<file path="config.mk">
export PLATFORM = asap7
export DESIGN_NAME = i_type_sequencer
export DESIGN_NICKNAME = d
export VERILOG_FILES = /design/src/rtl/i_type_sequencer.sv
export SDC_FILE = /design/constraint.sdc
export NUM_CORES = 2
export LEC_CHECK = 0
export ABC_AREA = 0
export BUFFER_PORTS_ARGS = -buffer_cell BUFx2_ASAP7_75t_R
export CAP_MARGIN = 10
export CORE_MARGIN = 1.5
export CORE_UTILIZATION = 60
export CORNER = BC
export DETAILED_ROUTE_END_ITERATION = 10
export GPL_TIMING_DRIVEN = 0
export PLACE_DENSITY = 0.8
export SYNTH_ARGS = -nofsm -noshare
export SYNTH_HDL_FRONTEND = slang
export SYNTH_SLANG_ARGS = --single-unit
</file>
<file path="constraint.sdc">
# times in ps, capacitances in fF
create_clock -name clk -period 295 [get_ports clk]
set_clock_uncertainty 10 [all_clocks]
set_input_delay 29.5 -clock clk [delete_from_list [all_inputs] [get_ports clk]]
set_output_delay 29.5 -clock clk [all_outputs]
set_load 10 [all_outputs]
</file>
<file path="src/rtl/i_type_sequencer.sv">
// RV32I OP-IMM sequencer: accepts one instruction word, presents registered operands to
// an external I-type execute unit, and writes the result back into a 32x32 register file.
module i_type_sequencer #(
  parameter int unsigned COUNT_W = 32
) (
  input  logic               clk,
  input  logic               rst,
  input  logic               instr_valid,
  output logic               instr_ready,
  input  logic [31:0]        instr_data,
  output logic [31:0]        ex_idata,
  output logic [31:0]        ex_rv1,
  output logic [31:0]        ex_imm,
  input  logic [31:0]        ex_result,
  input  logic [4:0]         dbg_addr,
  output logic [31:0]        dbg_data,
  output logic               retire,
  output logic               illegal,
  output logic [COUNT_W-1:0] retire_count
);

  typedef enum logic [1:0] {IDLE, EXEC, WB, ERR} state_e;

  state_e      state_q;
  logic [31:0] rf_q [32];
  logic        legal_d;
  logic [4:0]  rd_d;

  // Only OP-IMM; shift-immediates additionally constrain funct7.
  always_comb begin
    legal_d = 1'b0;
    if (instr_data[6:0] == 7'b0010011) begin
      unique case (instr_data[14:12])
        3'b001:  legal_d = (instr_data[31:25] == 7'b0000000);
        3'b101:  legal_d = (instr_data[31:25] == 7'b0000000) ||
                           (instr_data[31:25] == 7'b0100000);
        default: legal_d = 1'b1;
      endcase
    end
  end

  assign rd_d        = ex_idata[11:7];
  assign instr_ready = (state_q == IDLE);
  assign dbg_data    = (dbg_addr == 5'd0) ? '0 : rf_q[dbg_addr];

  always_ff @(posedge clk) begin
    if (rst) begin
      state_q      <= IDLE;
      ex_idata     <= '0;
      ex_rv1       <= '0;
      ex_imm       <= '0;
      retire       <= 1'b0;
      illegal      <= 1'b0;
      retire_count <= '0;
      for (int unsigned i = 0; i < 32; i++) rf_q[i] <= '0;
    end else begin
      retire  <= 1'b0;
      illegal <= 1'b0;
      unique case (state_q)
        IDLE: begin
          if (instr_valid) begin
            if (legal_d) begin
              // rf_q[0] is never written, so rs1==x0 reads zero without a special case.
              ex_idata <= instr_data;
              ex_rv1   <= rf_q[instr_data[19:15]];
              ex_imm   <= {{20{instr_data[31]}}, instr_data[31:20]};
              state_q  <= EXEC;
            end else begin
              illegal <= 1'b1;
              state_q <= ERR;
            end
          end
        end
        EXEC: begin
          if (rd_d != 5'd0) rf_q[rd_d] <= ex_result;
          retire       <= 1'b1;
          retire_count <= retire_count + COUNT_W'(1);
          state_q      <= WB;
        end
        WB:      state_q <= IDLE;
        ERR:     state_q <= IDLE;
        default: state_q <= IDLE;
      endcase
    end
  end

endmodule

</file>
## Word-level counts from Yosys, hierarchy flattened

Memory sizes are Yosys's and may differ from the RTL's. A register that Yosys moved wholly into a read port is not among the register bits.
Cells that the tools add are included.

- Register bits: 80
- Bits in writable memories: 1,024
- Bits of input ports: 72
- Output and inout port bits: 163
- Logic and storage cells: 44
- Memories kept: 1

Memory list:

| memory | words | bits a word | read ports | clocked after memory_dff | wr ports | RTL line | source |
|---|---|---|---|---|---|---|---|
| rf_q | 32 | 32 | 2 | 1 | 32 | 25 | `logic [31:0] rf_q [32];` |

- $add $sub $neg: 1
- Eq/ne operators: 8
- Muxes and demuxes: 17
- Bitwise operators: 2
- Reductions and logical operators: 9

Operators with widths:

| operator | count |
|---|---|
| $mux 32 | 2 |
| $add 32x1->32 const B | 1 |
| $reduce_or 32->1 | 1 |
| $mux 1 | 10 |
| $eq 7x5->1 const B | 1 |
| $eq 7x6->1 const B | 1 |
| $logic_not 7->1 | 1 |
| $pmux 2 s3 | 1 |
| $logic_not 5->1 | 1 |
| $mux 5 | 1 |
| $reduce_bool 5->1 | 1 |
| $eq 2x2->1 const B | 2 |
| $mux 2 | 2 |
| $eq 3x1->1 const B | 1 |
| $eq 3x3->1 const B | 1 |
| $reduce_and 3->1 | 1 |
| $reduce_or 3->1 | 1 |
| $eq 2x1->1 const B | 1 |
| $logic_not 2->1 | 1 |
| $ne 2x2->1 const B | 1 |
| $not 1->1 | 2 |
| $pmux 1 s2 | 1 |
| $reduce_or 2->1 | 1 |
| $logic_or 1x1->1 | 1 |

## Logic depth before layout (Yosys ltp)

- Depth in word-level cells: 7
- Depth in mapped cells: 10
- Gate-level depth less buffers: 6

## Worst setup path after synthesis

OpenSTA, ideal clock, no wires.

- Kind: input port to output port
- From: input port dbg_addr[0]
- To: output port dbg_data[11]
- Arrival: 231.3 ps
- Required time: 255.5 ps
- Path slack: 24.2 ps
- Cell stages on the path: 9
- Buffers on the path: 4
- Cells stage by stage: BUFx2 > BUFx3 > BUFx2 > BUFx2 > NAND2x1 > OA211x2 > OR3x1 > AO32x1 > AO21x1

- Longest elaborated chain between the ends: 2
- Elaborated cells on any way between the ends: 3
- Those cells by class: mux: 1; reduce/logical: 1; memory: 1

Ends and longest elaborated chain:

| element | RTL line | source |
|---|---|---|
| from (decl) | 15 | `input logic [4:0] dbg_addr,` |
| $mem_v2 32x32 / $logic_not 5->1 (equally long branches) | - |  |
| $mux 32 * | 44 | `assign dbg_data = (dbg_addr == 5'd0) ? '0 : rf_q[dbg_addr];` |
| to (decl) | 16 | `output logic [31:0] dbg_data,` |

Mark *: on every way between the ends. The rest lies on a longest branch, timed or not.

## Final worst setup path

- From: input port dbg_addr[1]
- To: output port dbg_data[19]

The elaborated chain is that of the path after synthesis.

==> impl_metrics.toml <==
[critical_path]
slowest_delay_ps = 40
crit_path_end_kind = "output pin"
crit_fanout = 10
arrival_ps = 300
crit_chain = "BUFx2, INVx2, BUFx3, BUFx2, OA211x2, OR3x1, AND3x1, OR3x1, OA21x2, BUFx6f"
critPathLaunchType = "primary input"
cpMaxStageDelayCell = "OA211x2"
crit_required_ps = 256
critPathKind = "in2out"

[place]
dp_hpwl_microns = 34000
port_buffers = 227
gp_congestion = 0.873

[sta]
tightest_slew_ps = 104
min_period_over_period = 1.15
rsz0062_at_grt = "yes"
drv_slew = 0
final_hold_viol_count = 0
hold_ws_ps = 6.02
finalSetupViolCount = 70
fmax_mhz = 2950
slew_headroom = 0.675
timing.final.ws_setup_ps = -44.4
fin_crit_ps = 339

[drt]
drtAntennaViolNets = 0
vias_per_cell = 10.7
dr_wl_m3_microns = 17400
wl_per_cell_microns = 5.19
wl_microns = 46100
wl_m4_microns = 11000
via_count = 95100
drcViolationCount = 0
drt_first_pass_iters = 6
drt_iter0_drc = 4390
wl_m2_microns = 10300

[layout]
fin_util = 0.674
fin_nets = 8548
num_antenna_cells = 0
register_area_sq_um = 320
area_delta_synth_final_pct = 11.6
multi_input_area_sq_um = 521
nFillCells = 7811
drive_gt1_frac = 0.494

[run_status]
violations = "negative setup slack"
status = "complete, but fails checks"

[die]
core_sq_um = 1540
die_width_microns = 42.4
initial_utilization = 0.604
ioPinCount = 235
die-area_sq_um = 1800
num_rows = 145
die_h_microns = 42.4

[global_routing]
gr-usage-all-layers = 0.288
grt_pass1_vias = 74100
grt_pass1_wl_microns = 58500
gr-total-overflow = 0
grt_max_degree = 27

[clock_tree]
worstSkewPairLatency_ps = 93
cts_made_buffers = 55
cts.htree.levels = 2
cts_tree = "built"
clkSinkCount = 1092
clk_pin_slew_ps = 18
cts_buffer_depth = 3
cts_root_buffer = "BUFx8"

[logic_synthesis]
ys_seq_area_frac = 0.342
ys_seq_elements = 1092
syn_nets = 7676
synth_top_cell_by_area = "DFFHQNx1"
ys.warnings.count = 1
synth_top_cell_area_share = 0.342
syn_avg_cell_area_sq_um = 0.122
synthTopCellsByArea = "DFFHQNx1 (34%), OAI21x1 (13%), OA21x2 (12%)"
ys_types = 35
synthCells = 7604
synthesis.area_sq_um = 931

[power]
p_per_area_nw_per_um2 = 11700
power.leakage_nw = 774
ir_drop_v = 0.00747

[worst_hold_path]
hold_class = "in2reg"

[run]
drv_cap = 0
## worst max-delay path, delay by kind of cell
kind / cells / cell delay, ps
and+or+nand+nor: 3 / 71
buffers and inverters: 5 / 112
AOI/OAI and AO/OA: 2 / 62
## flip-flops by register name, summed over array words and instances (netlist names)
name          cells
ex_idata         32
ex_rv1           32
illegal           1
retire            1
retire_count     32
rf_q            992
state_q           2
## synthesized netlist by cell type
master	n
AO222x2	6
NOR2x1	24
OR4x1	88
BUFx6f	1
AOI211x1	32
INVx1	639
AO33x2	13
AOI21x1	6
OR2x2	79
AND2x4	3
AO32x1	42
XNOR2x2	15
AO221x1	35
AND3x1	128
AO31x2	2
NAND2x1	853
AOI22x1	8
BUFx2	857
OA211x2	848
NOR3x1	1
OA21x2	1118
AO211x2	2
OAI21x1	1010
AND2x2	133
OR3x1	300
BUFx12f	1
DFFHQNx1	1092
BUFx3	24
OA31x2	1
AND4x1	5
AO21x1	202
XNOR2x1	4
OA33x2	9
OR5x1	15
AO22x1	8
## per-layer routing
layer / track usage / up-vias / share of wire
M3: 0.476 / 14100 / 0.38
M7: 0.0114 / - / 0.0085
M1: - / 28200 / -
M5: 0.179 / 1430 / 0.11
M6: 0.0294 / 206 / 0.038
M4: 0.252 / 4673 / 0.24
M2: 0.517 / 46500 / 0.22
## final timing paths
kind | startpoint | end | slack [ps] | depth (start not counted)
worst max-delay path | dbg_addr[1] | dbg_data[19] | -44 | 10
worst min-delay path | ex_result[8] | rf_q[2][8] | 6 | 6
worst max register to register | state_q[1] | rf_q[6][30] | -7 | 8
worst min register to register | ex_idata[3] | ex_idata[3] | 33 | 2
## what timing repair did
item / in CTS / in global routing
pin swaps: 136 / 51
gates resized for setup: 269 / 129
setup endpoints to repair: 89 / 330
endpoints found under the hold margin: 1026 / 0
setup buffers: 229 / 90
hold buffers: 269 / 0
## report_power, final
| part | switching [mW] | internal (mW) |
|---|---|---|
| Clock | 2.17 | 2.21 |
| Combinational | 1.41 | 0.773 |
| Sequential | 0.00234 | 5.56 |
## cell usage in the layout (no fill, tap or decap), types with 9 or more instances in the layout
cell type and count:
AO21x1 189, AND2x4 10, NAND2x1 853, OA211x2 848, NOR2x1 24, AND3x1 104
XNOR2x2 15, AND3x2 23, DFFHQNx2 120, OR5x1 15, AO32x1 42, BUFx6f 36
INVx1 614, AO21x2 13, BUFx2 1257, BUFx4f 25, AND2x2 126, OA21x2 1118
BUFx3 386, DFFHQNx1 972, OA33x2 9, BUFx16f 52, AO33x2 13, OR3x1 298
AOI211x1 32, AO221x1 35, OAI21x1 1010, OR2x2 79, INVx2 25, OR4x1 88
## per-stage QoR
step | area, sq um | TNS [ps] | power [mW] | std cells | setup slack, ps
2_1_floorplan | 931 | 0 | 7.09 | 7604 | 24.2
6_report | 1040 | -1250 | 12.1 | 8882 | -44.4
5_1_grt | 1040 | -935 | 12.1 | 8882 | -36.3
4_1_cts | 1030 | -873 | 11.9 | 8792 | -35.0
3_3_place_gp | 959 | -1389 | 7.64 | 8194 | -55.9
3_5_place_dp | 959 | -1429 | 7.65 | 8194 | -57.1
## final cells by class
| cell class | instances | area share |
|---|---|---|
| multi-input combinational | 4990 | 0.502 |
| sequential | 1092 | 0.308 |
| timing repair buffer | 815 | 0.0646 |
| buffer | 883 | 0.0645 |
| inverter | 639 | 0.0272 |
| clock buffer | 80 | 0.0216 |
| tap | 363 | 0.0102 |
| clock inverter | 20 | 0.00232 |
## cells by family after synthesis
kind of cell              after synthesis  synth area share
and+or+nand+nor                      1629             0.155
AOI/OAI and AO/OA                    3342             0.400
buffers and inverters                1522            0.0998
xor gates and xnor gates               19           0.00333
DFF                                  1092             0.342
(Power assumes the default switching activity.)
